### config.mk
export PLATFORM = ihp-sg13g2
export DESIGN_NAME = servo_adc
export DESIGN_NICKNAME = d
export VERILOG_FILES = /design/src/rtl/servo_adc_pkg.sv /design/src/rtl/servo_adc_window_popcount.sv /design/src/rtl/servo_adc.sv
export SDC_FILE = /design/constraint.sdc
export NUM_CORES = 1
export LEC_CHECK = 0
export BUFFER_PORTS_ARGS = -buffer_cell sg13g2_buf_2
export CORE_AREA = 30 30 408 411
export DETAILED_ROUTE_END_ITERATION = 16
export DIE_AREA = 0 0 438 441
export GPL_TIMING_DRIVEN = 0
export PLACE_DENSITY_LB_ADDON = 0.1
export SYNTH_ARGS = -nofsm -noshare
export SYNTH_HDL_FRONTEND = slang
export SYNTH_SLANG_ARGS = --single-unit
### constraint.sdc
create_clock -name clk -period 3.47 [get_ports clk]
set_input_delay 0.1735 -clock clk [delete_from_list [all_inputs] [get_ports clk]]
set_output_delay 0.1735 -clock clk [all_outputs]
set_load 0.05 [all_outputs]
### src/rtl/servo_adc_pkg.sv
// Shared definitions for the comparator servo: mode encodings, the LFSR seed
// and the dither LFSR step function.
package servo_adc_pkg;

    typedef enum logic [1:0] {
        MODE_TRACK = 2'b00,
        MODE_SWEEP = 2'b01,
        MODE_HOLD  = 2'b10
    } mode_e;

    localparam logic [31:0] LFSR_SEED = 32'hDEADBEEF;

    function automatic logic [31:0] lfsr_next(input logic [31:0] l);
        return {l[31] ^ l[30] ^ l[10] ^ l[0], l[31:1]};
    endfunction

endpackage

### src/rtl/servo_adc_window_popcount.sv
// Synchronises the comparator, keeps a WINDOW_BITS-deep history of hits
// (comparator low) and an exact running popcount of that history.
module window_popcount #(
    parameter int WINDOW_BITS = 1024
) (
    input  logic                         clk,
    input  logic                         rst_n,
    input  logic                         comp_in,
    output logic [$clog2(WINDOW_BITS):0] window_count
);

    localparam int CW = $clog2(WINDOW_BITS) + 1;

    logic                   sync1_q;
    logic                   sync2_q;
    logic                   hit;
    logic                   evicted;
    logic [WINDOW_BITS-1:0] shift_q;
    logic [WINDOW_BITS-1:0] shift_d;
    logic [CW-1:0]          count_q;
    logic [CW-1:0]          count_d;

    assign hit     = ~sync2_q;
    assign evicted = shift_q[WINDOW_BITS-1];

    assign shift_d[0] = hit;
    for (genvar gi = 1; gi < WINDOW_BITS; gi++) begin : g_shift
        assign shift_d[gi] = shift_q[gi-1];
    end

    // Add the incoming bit and drop the evicted one on the same edge, so the
    // count always equals the popcount of shift_q and can never wrap.
    assign count_d = count_q + CW'(hit) - CW'(evicted);

    always_ff @(posedge clk) begin
        if (!rst_n) begin
            // Synchroniser idles high so reset never injects phantom hits.
            sync1_q <= 1'b1;
            sync2_q <= 1'b1;
            shift_q <= '0;
            count_q <= '0;
        end else begin
            sync1_q <= comp_in;
            sync2_q <= sync1_q;
            shift_q <= shift_d;
            count_q <= count_d;
        end
    end

    assign window_count = count_q;

endmodule

### src/rtl/servo_adc.sv
// Comparator servo: steps a DAC level toward 50 % comparator-low occupancy,
// with TRACK/SWEEP/HOLD modes, lock detection and an LFSR-dithered PWM output.
module servo_adc
    import servo_adc_pkg::*;
#(
    parameter int WINDOW_BITS = 1024,
    parameter int DAC_BITS    = 16,
    parameter int UPDATE_LOG2 = 21,
    parameter int DEADBAND    = 20,
    parameter int GAIN_SHIFT  = 4,
    parameter int LOCK_COUNT  = 8
) (
    input  logic                         clk,
    input  logic                         rst_n,
    input  logic                         comp_in,
    input  logic [1:0]                   mode,
    output logic                         dac_out,
    output logic [DAC_BITS-1:0]          level,
    output logic [$clog2(WINDOW_BITS):0] window_count,
    output logic                         locked,
    output logic [DAC_BITS-1:0]          sample,
    output logic                         sample_valid
);

    localparam int CW = $clog2(WINDOW_BITS) + 1;
    localparam int EW = CW + 1;
    localparam int SW = ((DAC_BITS > EW) ? DAC_BITS : EW) + 1;
    localparam int LW = $clog2(LOCK_COUNT + 1);

    localparam logic signed [EW-1:0] HALF_WINDOW = EW'(WINDOW_BITS / 2);
    localparam logic [DAC_BITS-1:0]  LEVEL_MID   = DAC_BITS'(1) << (DAC_BITS - 1);
    localparam logic [DAC_BITS-1:0]  LEVEL_MAX   = '1;
    localparam logic [LW-1:0]        LOCK_FULL   = LW'(LOCK_COUNT);

    logic [UPDATE_LOG2-1:0] tick_cnt_q;
    logic                   tick;
    logic [DAC_BITS-1:0]    level_q, level_d;
    logic [LW-1:0]          lock_cnt_q, lock_cnt_d;
    logic                   locked_q, locked_d;
    logic [DAC_BITS-1:0]    sample_q, sample_d;
    logic                   sample_valid_q, sample_valid_d;
    logic [31:0]            lfsr_q;
    logic                   dac_q;

    logic signed [EW-1:0]   err;
    logic [EW-1:0]          err_mag;
    logic [EW-1:0]          step;
    logic [SW-1:0]          up_sum;
    logic [DAC_BITS-1:0]    level_up;
    logic [DAC_BITS-1:0]    level_dn;
    logic                   in_band;

    window_popcount #(
        .WINDOW_BITS (WINDOW_BITS)
    ) u_window (
        .clk          (clk),
        .rst_n        (rst_n),
        .comp_in      (comp_in),
        .window_count (window_count)
    );

    assign tick = &tick_cnt_q;

    assign err     = $signed({1'b0, window_count}) - HALF_WINDOW;
    assign in_band = (err <= DEADBAND) && (err >= -DEADBAND);
    assign err_mag = err[EW-1] ? EW'(-err) : EW'(err);
    // Gain applies to the magnitude first, then the +1 guarantees progress.
    assign step    = (err_mag >> GAIN_SHIFT) + EW'(1);

    // Saturating steps computed in a width wide enough for both operands.
    assign up_sum   = SW'(level_q) + SW'(step);
    assign level_up = (up_sum > SW'(LEVEL_MAX)) ? LEVEL_MAX : up_sum[DAC_BITS-1:0];
    assign level_dn = (SW'(step) > SW'(level_q)) ? '0 : level_q - DAC_BITS'(step);

    always_comb begin
        level_d        = level_q;
        lock_cnt_d     = lock_cnt_q;
        locked_d       = locked_q;
        sample_d       = sample_q;
        sample_valid_d = 1'b0;
        if (tick) begin
            case (mode)
                MODE_TRACK: begin
                    if (err > DEADBAND) begin
                        level_d = level_up;
                    end else if (err < -DEADBAND) begin
                        level_d = level_dn;
                    end
                    if (in_band) begin
                        lock_cnt_d = (lock_cnt_q == LOCK_FULL) ? lock_cnt_q : lock_cnt_q + LW'(1);
                    end else begin
                        lock_cnt_d = '0;
                    end
                    locked_d = (lock_cnt_d == LOCK_FULL);
                end
                MODE_SWEEP: begin
                    level_d    = level_q + DAC_BITS'(1);
                    lock_cnt_d = '0;
                    locked_d   = 1'b0;
                end
                default: begin
                    // HOLD and the reserved encoding freeze the loop.
                end
            endcase
            if (locked_d) begin
                sample_valid_d = 1'b1;
                sample_d       = level_d;
            end
        end
    end

    always_ff @(posedge clk) begin
        if (!rst_n) begin
            tick_cnt_q     <= '0;
            level_q        <= LEVEL_MID;
            lock_cnt_q     <= '0;
            locked_q       <= 1'b0;
            sample_q       <= '0;
            sample_valid_q <= 1'b0;
            lfsr_q         <= LFSR_SEED;
            dac_q          <= 1'b0;
        end else begin
            tick_cnt_q     <= tick_cnt_q + UPDATE_LOG2'(1);
            level_q        <= level_d;
            lock_cnt_q     <= lock_cnt_d;
            locked_q       <= locked_d;
            sample_q       <= sample_d;
            sample_valid_q <= sample_valid_d;
            lfsr_q         <= lfsr_next(lfsr_q);
            dac_q          <= (lfsr_q[DAC_BITS-1:0] < level_q);
        end
    end

    assign dac_out      = dac_q;
    assign level        = level_q;
    assign locked       = locked_q;
    assign sample       = sample_q;
    assign sample_valid = sample_valid_q;

endmodule

== Word level (Yosys, flattened, before mapping) ==
Index checks and enable logic that the tools add are counted.

* Register bits after elaboration: 1,129
* Word-level logic and storage cells: 57
* Bits in writable memories: 0
* ROM bits: 0
* Output and inout bits: 46
* Memories kept: 0
* Bits in latches: 0

* Equal/unequal tests: 3
* Reductions and logical operators: 7
* Mux-type cells: 14
* Add/sub/neg operators: 10
* Bitwise gates (word level): 4
* Multipliers: 0
* Shift operators: 0
* Magnitude comparators: 7
* Div/mod/pow operators: 0

{| class="wikitable"
|+ Operator list
! cell !! number
|-
| $reduce_and 22->1 || 3
|-
| $mux 16 || 4
|-
| $pmux 16 s2 || 1
|-
| $add 21x1->21 const B || 1
|-
| $reduce_and 21->1 || 1
|-
| $add 16x9->17 || 1
|-
| $gt 17x16->1 const B || 1
|-
| $add 16x1->16 const B || 1
|-
| $gt 9x16->1 || 1
|-
| $lt 16x16->1 || 1
|-
| $mux 4 || 4
|-
| $sub 16x9->16 || 1
|-
| $ge 12x6->1 const B || 1
|-
| $gt 12x6->1 const B || 1
|-
| $le 12x6->1 const B || 1
|-
| $lt 12x6->1 const B || 1
|-
| $mux 12 || 1
|-
| $neg 12->12 || 1
|-
| $sub 11x10->12 const B || 1
|-
| $add 11x1->11 || 1
|-
| $sub 11x1->11 || 1
|-
| $add 8x1->9 const B || 1
|-
| $eq 4x4->1 const B || 2
|-
| $pmux 4 s2 || 1
|-
| other kinds (9) || 12
|}

== Longest topological paths before layout ==
Gate-level depths: netlist of the first run.

* Depth in word-level cells: 10
* Gate-level depth with buffers: 18

== By module ==
A second synthesis of the first run with hierarchy kept.

* Cells, all modules: 3,058
* Area total of the unflattened synthesis: 73,266.4 um2

{| class="wikitable"
|+ By module, submodules not included
! module !! cells an instance !! times used !! seq. area each (um2) !! area an instance (um2)
|-
| window_popcount || 2,246 || 1 || 50,801.4 || 61,858.2
|-
| servo_adc || 812 || 1 || 4,507.0 || 11,408.2
|}

== Least setup slack after synthesis of the first run ==
No wires, ideal clock.

* Path kind: register to register
* Start point: register u_window.count_q[2], in the netlist u_window.window_count[2]
* End point: register level_q[14], in the netlist level[14]
* Data required time: 3.353 ns
* Slack: 0.958 ns
* Data arrival time: 2.394 ns
* Cell stages (with the launch flop): 18
* Library setup time: 0.117 ns
* Period minus slack after synthesis: 2.512 ns
* Path through: dfrbpq_1 buf_8 or4_1 buf_8 a21o_1 a22oi_1 nand3_1 buf_4 a221oi_1 or4_1 buf_4 a21o_1 buf_4 nand4_1 buf_4 or4_1 a221oi_1 a21o_1

* Word-level cells in the longest chain between the ends: 9

{| class="wikitable"
|+ RTL lines
! element !! RTL line !! source
|-
| start: declaration || servo_adc_window_popcount.sv:20 || <nowiki>logic [CW-1:0] count_q;</nowiki>
|-
| start signal: assignment || servo_adc_window_popcount.sv:46 || <nowiki>count_q <= count_d;</nowiki>
|-
| $sub 11x10->12 * || servo_adc.sv:64 || <nowiki>assign err = $signed({1'b0, window_count}) - HALF_WINDOW;</nowiki>
|-
| $neg 12->12 || servo_adc.sv:66 || <nowiki>assign err_mag = err[EW-1] ? EW'(-err) : EW'(err);</nowiki>
|-
| $mux 12 || servo_adc.sv:66 ||
|-
| $add 8x1->9 || servo_adc.sv:68 || <nowiki>assign step = (err_mag >> GAIN_SHIFT) + EW'(1);</nowiki>
|-
| $add 16x9->17, or another cell as far along || servo_adc.sv:71 || <nowiki>assign up_sum = SW'(level_q) + SW'(step);</nowiki>
|-
| $gt 17x16->1 / $mux 16 (equally long branches) || servo_adc.sv:72, servo_adc.sv:73 ||
|-
| $mux 16, on equally long branches || servo_adc.sv:72, servo_adc.sv:86 ||
|-
| $mux 16 * || servo_adc.sv:84 || <nowiki>if (err > DEADBAND) begin</nowiki>
|-
| $pmux 16 s2 * || servo_adc.sv:82 || <nowiki>case (mode)</nowiki>
|-
| end signal: assignment || servo_adc.sv:124 || <nowiki>level_q <= level_d;</nowiki>
|-
| end: declaration || servo_adc.sv:37 || <nowiki>logic [DAC_BITS-1:0] level_q, level_d;</nowiki>
|}

Every way passes the cells marked *; elsewhere a longest branch is shown, timed or not.
A chain may end at the register's enable or synchronous reset.

== Worst setup path after layout of the first run ==
* Start point: register u_window.count_q[9], in the netlist u_window.window_count[9]
* End point: register level_q[6], in the netlist level[6]

Same word-level chain as after synthesis.

==> run_results.csv, run 1 <==
group,metric,value,unit
global_route,grt_pass1_vias,24300,
synthesis,yosysTopAreaCellShare,0.749,
drt,via_count,22400,
die,nWellTaps,0,
final_layout,fillers,6466,
die,rows,100,
timing,maxSlewHeadroom,0.852,
global_route,grt_usage,0.0645,
final_layout,multi_input_area,16300,um^2
pwr,power_leakage,3740,nW
timing,final_max_slew_viol_count,0,
timing,fin_skew,0.0108,ns
clock_network,cts_root_buf,"buf_16",
synthesis,syn_avg_cell_area,23.5,um^2
final_layout,register_area,55300,um^2
timing,setup_viol,0,
drt,first_pass_iters,4,
timing,hold_viol_final,0,
global_route,antenna_found_initial,0,
die,die_area,193000,um^2
worst_setup_path,crit_required,3.71,ns
placed_design,port-buffer-count,47,
timing,period_needed,3.00,ns
drt,detail_route.iter0.violations,872,
drt,detail-route-antenna-nets,0,
die,chipHeight,441,um
timing,tns,0,ns
timing,rsz0062_at_grt,"no",
pwr,ir_drop,6.03,mV
clock_network,clock_latency,0.41,ns
die,ios,51,
synthesis,synth_top_cell_by_area,"dfrbpq_1",
timing,fin_crit_sh,0.866,
clock_network,cts_max_level,5,
timing,worstMarginPinSlew,0.372,ns
clock_network,cts_buffers,191,
placed_design,hpwl,66.8,mm
final_layout,nNetsFinal,4688,
synthesis,synthMostInstantiatedCell,"dfrbpq_1",
final_layout,fin_util,0.651,
worst_setup_path,path_max_fanout,8,
synthesis,synth-seq-cells,1129,
worst_setup_path,worst_ep_arrival_time,3.24,ns
synthesis,synth_seq_area_share,0.749,
synthesis,synthesis.area,73800,um^2
placed_design,dp.cells,4489,
die,die_x,438,um
worst_setup_path,critPathLaunchType,"register",
placed_design,place_congestion,0.477,
die,core,143000,um^2
synthesis,synth_common_cells,"dfrbpq_1, and2_1, buf_1, nor2_1, o21ai_1",
synthesis,synthFlopType,"dfrbpq_1",
clock_network,cts_max_path_buffers,4,
synthesis,yosysWarnings,1,
die,start_util,0.517,
pwr,powerDensity,328,nW/um^2
drt,drc,0,
clock_network,cts_resized,0,
final_layout,instances_no_fill,4697,
synthesis,ys_top_cells_by_area,"dfrbpq_1, and2_1, buf_1",
final_layout,syn_to_final_growth,26.0,%
synthesis,ys_types,34,
clock_network,clock-sinks,1129,
synthesis,syn_inst,3148,
worst_setup_path,cp-end-kind,"register",
timing,drv_fanout,1,
final_layout,layout-drive-gt1-share,0.0658,
drt,vias_per_cell,4.77,
global_route,grt_pass1_wl,154,mm
drt,drt-total-wl,94.3,mm
global_route,overflow,0,
worst_hold_path,worstHoldPathType,"in -> reg",
clock_network,cts_tree,"built",
worst_setup_path,crit_type,"reg -> reg",
run_status,status,"finished, violations left",
timing,max_freq,333,MHz
drt,wl_per_cell,20.1,um
run_status,violations,"max-fanout violations",
global_route,grt_max_degree,17,
timing,hold_ws,0.210,ns
clock_network,clkTransAtPathRegs,0.03,ns
job,cap_violations,0,
final_layout,n_antenna_cell,0,
==> cells in the final DEF (no fill, tap or decap), drive strengths merged <==
cell type	count
nand3	58
or4	6
tiehi	1129
dfrbpq	1129
nand2	73
nand3b	3
or3	6
nand4	14
a22oi	17
nor4	26
nand2b	37
buf	663
nor2	117
a21o	22
nor3	32
nor2b	15
and3	6
a221oi	30
and4	3
and2	1052
dlygate4sd3	1
xnor2	39
a21oi	56
xor2	19
or2	15
mux2	8
inv	33
o21ai	88
==> metrics by stage <==
step / setup WS, ns / area, um^2 / total power (W)
floorplan: 0.958 / 82000 / 0.0181
global placement: 0.746 / 82500 / 0.0181
detailed placement: 0.420 / 83700 / 0.0182
CTS: 0.409 / 93000 / 0.0307
global route: 0.160 / 93000 / 0.0313
finish: 0.466 / 93000 / 0.0305
==> what timing repair did <==
item,CTS,global route
hold buffers,1,0
setup buffers,0,0
hold endpoints to repair,1,0
==> where the power goes <==
part	internal (W)	total, W	switching, W
combinational	0.0000930	0.000416	0.000323
clock	0.00863	0.0125	0.00384
sequential	0.0176	0.0176	0.00000815
total	0.0264	0.0305	0.00418
==> path summary, 6_finish.rpt <==
path	slack [ns]	depth (start not counted)	from	endpoint
max	0.47	19	u_window.window_count[9]	level[6]
min	0.21	5	rst_n	dac_out
max reg2reg	0.47	19	u_window.window_count[9]	level[6]
min reg2reg	0.25	1	u_window.shift_q[836]	u_window.shift_q[837]
==> cell families (layout without fill, tap and decap cells) <==
| family | count (synthesis) | count (layout) | share of synthesized area |
|---|---|---|---|
| AND/OR/NAND/NOR | 1463 | 1463 | 0.178 |
| flip-flops | 1129 | 1129 | 0.749 |
| buffers and inverters | 276 | 697 | 0.0296 |
| AO/OA/AOI/OAI | 213 | 213 | 0.0299 |
| XOR/XNOR | 58 | 58 | 0.0114 |
| multiplexers | 8 | 8 | 0.00197 |
| other | 1 | 1129 | 0.0000983 |
==> cell type report <==
| cell class | count | share of cell area |
|---|---|---|
| Inverter | 32 | 0.00187 |
| Sequential cell | 1129 | 0.595 |
| Clock buffer | 206 | 0.100 |
| Timing Repair Buffer | 214 | 0.0177 |
| Multi-Input combinational cell | 1742 | 0.176 |
| Tie cell | 1129 | 0.0881 |
| Clock inverter | 1 | 0.0000585 |
| Buffer | 244 | 0.0216 |
==> worst max-delay path: stages, from the launching register on <==
cell      delay (ns)
dfrbpq_1        0.19
buf_8           0.08
buf_1           0.16
or2_1           0.12
buf_2           0.10
buf_4           0.11
buf_1           0.15
nor3_1          0.08
a221oi_1        0.17
buf_1           0.16
mux2_1          0.12
buf_1           0.12
nand4_1         0.13
a21o_1          0.17
and3_1          0.10
buf_2           0.09
a21oi_1         0.23
a221oi_1        0.15
or3_1           0.20
a221oi_1        0.19
==> flip-flops by register name (all words and copies together), names as in the netlist, 4 cells and up <==
name,flops
lock_cnt_q,4
tick_cnt_q,21
u_window.window_count,11
lfsr_q,32
sample,16
level,16
u_window.shift_q,1024
==> layer usage <==
layer / wire length (um) / vias up / GRT usage
Metal1: - / 12900 / -
Metal2: 49400 / 9157 / 0.151
Metal3: 42600 / 317 / 0.110
Metal4: 2210 / 11 / 0.000385
Metal5: 112 / - / 0
Note: power is estimated with default switching activity, not from simulation.
==> inputs of run 2 (changes only) <==
CORE_AREA = 30 30 407 410   (was 30 30 408 411)
DIE_AREA = 0 0 437 440   (was 0 0 438 441)
SYNTH_HIERARCHICAL = 1   (was not set)
==> run_results.csv, run 2 <==
group,metric,value,unit
global_route,grt_usage,0.0615,
die,chipHeight,440,um
pwr,ir_drop,7.90,mV
clock_network,cts_resized,0,
timing,rsz0062_at_grt,"no",
drt,detail_route.iter0.violations,857,
worst_setup_path,crit_chain,"buf_2, buf_1, nor2_1, buf_2, buf_1, buf_2, buf_1, a221oi_1, xnor2_1, a21oi_1, a221oi_1, buf_2, buf_8, buf_1, a21o_1, nand3_1, nand4_1, nand4_1, a21oi_1",
drt,vias_per_cell,4.74,
timing,worstMarginPinSlew,0.367,ns
pwr,p_clk_frac,0.409,
synthesis,yosysTopAreaCellShare,0.755,
placed_design,dp.cells,4396,
synthesis,ys_top_cells_by_area,"dfrbpq_1, and2_1, buf_2",
synthesis,synthMostInstantiatedCell,"dfrbpq_1",
die,start_util,0.515,
synthesis,yosysWarnings,4,
worst_setup_path,critPathSlowestCell,"a221oi_1",
worst_setup_path,crit_required,3.75,ns
global_route,grt_pass1_vias,23900,
clock_network,clock-sinks,1129,
final_layout,n_antenna_cell,0,
drt,wl_metal4,1.50,mm
run_status,violations,"max-fanout violations",
timing,fin_crit_sh,0.878,
final_layout,reg_top3,"u_window/shift_q: 1024 flops, lfsr_q: 32 flops, tick_cnt_q: 21 flops",
synthesis,syn_avg_cell_area,24.0,um^2
placed_design,port-buffer-count,48,
timing,max_freq,328,MHz
drt,wl_per_cell,19.5,um
worst_hold_path,worstHoldPathType,"in -> reg",
global_route,grt_pass1_wl,148,mm
drt,first_pass_iters,4,
worst_hold_path,hold_path_depth,4,
worst_setup_path,path_max_fanout,8,
synthesis,synth_seq_area_share,0.755,
pwr,p_total,0.0305,W
pwr,comb_power_share,0.013,
drt,drc,0,
die,nWellTaps,0,
final_layout,nNetsFinal,4595,
pwr,p_sw,0.00416,W
final_layout,mostFrequentLayoutCells,"dfrbpq_1, tiehi, and2_1",
pwr,powerDensity,330,nW/um^2
global_route,overflow,0,
final_layout,regMostFlops,"u_window/shift_q",
drt,detail-route-antenna-nets,0,
worst_hold_path,holdPathEnd,"sample[1]",
worst_setup_path,regToRegEndpoint,"sample[7]",
clock_network,cts_max_path_buffers,4,
worst_setup_path,crit_type,"reg -> reg",
drt,wirelength_metal2,48.9,mm
worst_setup_path,r2r_cells,19,
die,die_x,437,um
pwr,p_sw_frac,0.136,
timing,tns,0,ns
placed_design,place_congestion,0.467,
job,cap_violations,0,
worst_setup_path,r2r_start,"u_window/window_count[9]",
global_route,grt_max_degree,17,
timing,period_needed,3.05,ns
timing,hold_viol_final,0,
pwr,p_seq_frac,0.578,
final_layout,largest_reg_flops,1024,
run_status,status,"finished, violations left",
worst_setup_path,slowest_delay,0.32,ns
clock_network,cts_root_buf,"buf_16",
drt,via_count,21800,
placed_design,hpwl,62.6,mm
timing,setup_viol,0,
timing,fin_skew,0.00984,ns
worst_setup_path,reg2reg_slack,0.42,ns
die,ios,51,
worst_hold_path,min-delay-start,"rst_n",
drt,metal3_length,39.2,mm
clock_network,cts_tree,"built",
die,rows,100,
drt,drt-total-wl,89.7,mm
synthesis,synthesis.area,73300,um^2
synthesis,synth_top_cell_by_area,"dfrbpq_1",
pwr,internal_power,0.0264,W
die,core,142000,um^2
final_layout,layout-drive-gt1-share,0.0808,
clock_network,clkTransAtPathRegs,0.03,ns
timing,maxSlewHeadroom,0.854,
synthesis,synth_common_cells,"dfrbpq_1, and2_1, buf_2, buf_1, nor2_1",
synthesis,syn_inst,3058,
worst_setup_path,critPathLaunchType,"register",
synthesis,synthFlopType,"dfrbpq_1",
final_layout,instances_no_fill,4604,
timing,final_max_slew_viol_count,0,
die,die_area,192000,um^2
synthesis,ys_types,38,
clock_network,cts_max_level,5,
pwr,power_leakage,3740,nW
timing,drv_fanout,1,
worst_setup_path,worst_ep_arrival_time,3.32,ns
final_layout,syn_to_final_growth,26.2,%
synthesis,synth-seq-cells,1129,
clock_network,clock_latency,0.40,ns
global_route,antenna_found_initial,1,
worst_setup_path,cp-end-kind,"register",
clock_network,cts_buffers,191,
-- run 2: changes by cell type in the layout (fill, tap and decap cells not counted), sizes merged, moves of 9 or more --
cell	before	now
buf	663	606
nor2	117	84
o21ai	88	61
nor4	26	12
and2	1052	1064
xnor2	39	28
a21o	22	32
nand3	58	48
nand2	73	82
-- run 2: how the worst max path moves through the flow --
stage           endpoint  slack, ns                     start
3_3_place_gp   sample[8]       0.76  u_window/window_count[5]
4_1_cts        sample[7]       0.46  u_window/window_count[9]
3_5_place_dp   sample[7]       0.48  u_window/window_count[9]
6_report       sample[7]       0.42  u_window/window_count[9]
5_1_grt        sample[7]       0.14  u_window/window_count[4]
2_1_floorplan  level[12]       1.17  u_window/window_count[6]
-- run 2: worst max-delay path: cells and delay by family, from the launching register on --
family                    cells  cell delay, ns
AOI/OAI and AO/OA             5            0.80
buffers and inverters         9            1.20
xor gates and xnor gates      1            0.25
DFF                           1            0.23
and+or+nand+nor               4            0.42
-- run 2: layout make-up --
type | instances | area, um^2
plain buffers | 189 | 1640
clock buffers | 206 | 9340
clock inverters | 1 | 5.44
fillers | 6430 | 49800
inverters | 33 | 180
multi-input cells | 1705 | 16100
flip-flops and latches | 1129 | 55300
tie cells | 1129 | 8190
repair buffers | 212 | 1630
-- run 2: routing by layer --
| metal | vias to the layer above | global-route usage | share of wire |
|---|---|---|---|
| Metal5 | - | 0 | 0.00093 |
| Metal1 | 12700 | - | - |
| Metal2 | 8911 | 0.149 | 0.55 |
| Metal4 | 8 | 0.000986 | 0.017 |
| Metal3 | 229 | 0.100 | 0.44 |
-- run 2: cells by family after synthesis --
group,share of synthesized area
other,0.000198
AOI/OAI and AO/OA,0.0300
xor gates and xnor gates,0.00892
and+or+nand+nor,0.178
DFF,0.755
muxes,0.00300
buffers and inverters,0.0249
-- run 2: timing repair --
action                    4_1_cts  5_1_grt
setup buffers                   0        0
hold endpoints to repair        1        0
hold buffers                    1        0
-- run 2: power by group through the flow --
stage / combinational, W / clock [W] / sequential, W
after global placement: 0.000340 / 0 / 0.0178
after detailed placement: 0.000373 / 0 / 0.0178
after floorplan: 0.000275 / 0 / 0.0178
final: 0.000389 / 0.0125 / 0.0176
after CTS: 0.000376 / 0.0127 / 0.0176
after global routing: 0.000461 / 0.0131 / 0.0176
-- run 2: metrics by stage --
stage                     instance area (um^2)  setup WS, ns  utilization  hold WS, ns
after global placement                   81900         0.763        0.576        0.250
after global routing                     92400         0.142        0.650        0.103
final                                    92400         0.422        0.650        0.159
after detailed placement                 83100         0.481        0.584        0.251
after CTS                                92400         0.460        0.650       0.0903
after floorplan                          81400          1.17            -        0.249
==> inputs of run 3 (changes only) <==
ABC_AREA = 1   (was not set)
CORE_AREA = 30 30 414 417   (was 30 30 407 410)
DIE_AREA = 0 0 444 447   (was 0 0 437 440)
==> run_results.csv, run 3 <==
group,metric,value,unit
run_status,status,"finished, violations left",
run_status,violations,"max-fanout violations",
synthesis,synthMostInstantiatedCell,"nand2_1",
worst_setup_path,cpLargestDelayFamily,"simple AND/OR/NAND/NOR gates",
die,die_x,444,um
placed_design,port-buffer-count,48,
drt,detail_route.iter0.violations,656,
timing,worstMarginPinSlew,0.461,ns
global_route,grt_max_degree,17,
timing,fin_skew,0.0103,ns
timing,max_freq,315,MHz
final_layout,nNetsFinal,5565,
clock_network,cts_tree,"built",
synthesis,ys_types,35,
pwr,power_leakage,3850,nW
worst_setup_path,cpMostUsedCell,"nand2_2",
worst_setup_path,crit_type,"reg -> reg",
final_layout,final_cell_area,95000,um^2
timing,final_max_slew_viol_count,0,
final_layout,syn_to_final_growth,25.0,%
drt,first_pass_iters,4,
final_layout,fin_util,0.642,
die,die_area,198000,um^2
synthesis,synth_seq_area_share,0.728,
placed_design,place_congestion,0.468,
worst_setup_path,cp-end-kind,"register",
synthesis,synthFlopType,"dfrbpq_1",
timing,fin_crit_sh,0.916,
die,nWellTaps,0,
die,ios,51,
worst_setup_path,cp_num_buf_inv,7,
final_layout,final_common_cell,"nand2_1",
drt,vias_per_cell,4.24,
global_route,antenna_found_initial,0,
final_layout,layout-drive-gt1-share,0.0680,
synthesis,yosysTopAreaCellShare,0.728,
worst_setup_path,slowest_delay,0.29,ns
pwr,powerDensity,332,nW/um^2
synthesis,syn_inst,4050,
die,core,148000,um^2
worst_hold_path,worstHoldPathType,"in -> reg",
die,chipHeight,447,um
final_layout,fillers,7103,
timing,maxSlewHeadroom,0.816,
synthesis,ys_top_cells_by_area,"dfrbpq_1, nand2_1, inv_1",
global_route,grt_pass1_wl,145,mm
global_route,grt_usage,0.0571,
synthesis,syn_avg_cell_area,18.8,um^2
worst_setup_path,critPathLaunchType,"register",
timing,rsz0062_at_grt,"no",
die,rows,102,
final_layout,n_antenna_cell,0,
synthesis,synth_top_cell_by_area,"dfrbpq_1",
global_route,overflow,0,
clock_network,clkTransAtPathRegs,0.03,ns
drt,drc,0,
synthesis,yosysWarnings,4,
clock_network,cts_max_path_buffers,4,
global_route,grt_pass1_vias,25400,
worst_setup_path,crit_required,3.73,ns
final_layout,mostFrequentLayoutCells,"nand2_1, dfrbpq_1, tiehi",
clock_network,clock_latency,0.40,ns
job,cap_violations,0,
final_layout,largest_reg_flops,1024,
drt,drt-total-wl,85.3,mm
placed_design,dpl_cell_area,85600,um^2
pwr,ir_drop,9.16,mV
drt,detail-route-antenna-nets,0,
clock_network,cts_root_buf,"buf_16",
synthesis,synthesis.area,75900,um^2
synthesis,synth_common_cells,"nand2_1, dfrbpq_1, inv_1, buf_1, o21ai_1",
timing,period_needed,3.18,ns
final_layout,regMostFlops,"u_window/shift_q",
synthesis,synth-seq-cells,1129,
die,start_util,0.514,
clock_network,cts_buffers,191,
timing,drv_fanout,1,
final_layout,reg_top3,"u_window/shift_q: 1024 flops, lfsr_q: 32 flops, tick_cnt_q: 21 flops",
timing,setup_viol,0,
placed_design,hpwl,59.5,mm
clock_network,cts_max_level,5,
clock_network,clock-sinks,1129,
timing,tns,0,ns
timing,hold_viol_final,0,
drt,via_count,23600,
drt,wl_per_cell,15.3,um
worst_setup_path,path_max_fanout,8,
worst_setup_path,critPathSlowestCell,"dfrbpq_1",
worst_setup_path,worst_ep_arrival_time,3.44,ns
[run 3: cell types whose count changed after synthesis, moves of 17 or more]
cell      change
a21o_1       -29
nand2_2      +59
nand2_1    +1094
buf_2        -93
a221oi_1     -27
nand2b_1     -17
inv_1      +1079
o21ai_1      +20
buf_1        +46
and2_1     -1063
[run 3: kinds of logic after synthesis]
family | after synthesis | share of synthesized area
XOR/XNOR | 41 | 0.00784
AO/OA/AOI/OAI | 152 | 0.0189
buffers and inverters | 1290 | 0.101
other | 2 | 0.000191
flip-flops | 1129 | 0.728
AND/OR/NAND/NOR | 1436 | 0.144
[run 3: metal layers]
metal | global-route usage | up-vias | share of wire | wire length (um)
Metal5 | 0 | - | 0 | 0
Metal3 | 0.0943 | 110 | 0.44 | 37200
Metal2 | 0.138 | 9195 | 0.56 | 47500
Metal1 | - | 14300 | - | -
Metal4 | 0 | 0 | 0.0076 | 645
[run 3: worst register-to-register path, stage by stage (launching register included)]
cell and delay (ns):
dfrbpq_1 0.29, nor2_2 0.10, buf_8 0.09, buf_1 0.16, nand2_2 0.08, xnor2_1 0.17, inv_2 0.07, nand2_2 0.10
nor2_2 0.10, nand2_2 0.10, xor2_1 0.14, xnor2_1 0.19, nand2_2 0.07, nand3_1 0.11, nand3_1 0.06, buf_2 0.10
nand4_1 0.10, buf_4 0.12, nor3_2 0.11, nand3_1 0.17, nand2_2 0.09, buf_8 0.09, buf_1 0.19, o21ai_1 0.12
nand2_2 0.05, a22oi_1 0.06
[run 3: final timing paths]
| path | depth (start not counted) | end | start | slack, ns |
|---|---|---|---|---|
| worst min register to register | 2 | u_window/shift_q[555] | u_window/shift_q[554] | 0.25 |
| worst max-delay path | 25 | sample[6] | u_window/window_count[9] | 0.29 |
| worst min-delay path | 4 | lock_cnt_q[2] | mode[1] | 0.13 |
| worst max register to register | 25 | sample[6] | u_window/window_count[9] | 0.29 |
[run 3: through the flow]
stage	hold slack [ns]	total power (W)	worst slack (ns)	instances
2_1_floorplan	0.241	0.0189	1.03	5177
3_3_place_gp	0.243	0.0191	0.625	5225
3_5_place_dp	0.244	0.0192	0.241	5364
4_1_cts	0.0478	0.0317	0.209	5573
5_1_grt	0.0330	0.0324	0.0335	5574
6_report	0.126	0.0315	0.291	5574
[run 3: power by group]
group	internal, W	switching [W]
logic	0.000419	0.000903
registers	0.0177	0.0000497
clock network	0.00863	0.00385
[run 3: final cells by class]
type                       count  area [um^2]  share of cell area
clock buffer                 206         9340              0.0984
timing repair buffer         190         1480              0.0156
tie                         1129         8190              0.0863
multi-input combinational   1629        13000               0.137
buffer                       157         1410              0.0148
clock inverter                 1         5.44           0.0000573
inverter                    1133         6240              0.0657
sequential                  1129        55300               0.582
[run 3: timing repair]
| action | in CTS | in global routing |
|---|---|---|
| gates resized for setup | 0 | 0 |
| setup buffers | 0 | 1 |
| hold buffers | 2 | 0 |
| endpoints found under the hold margin | 8 | 0 |
| endpoints found under the setup margin | 0 | 16 |
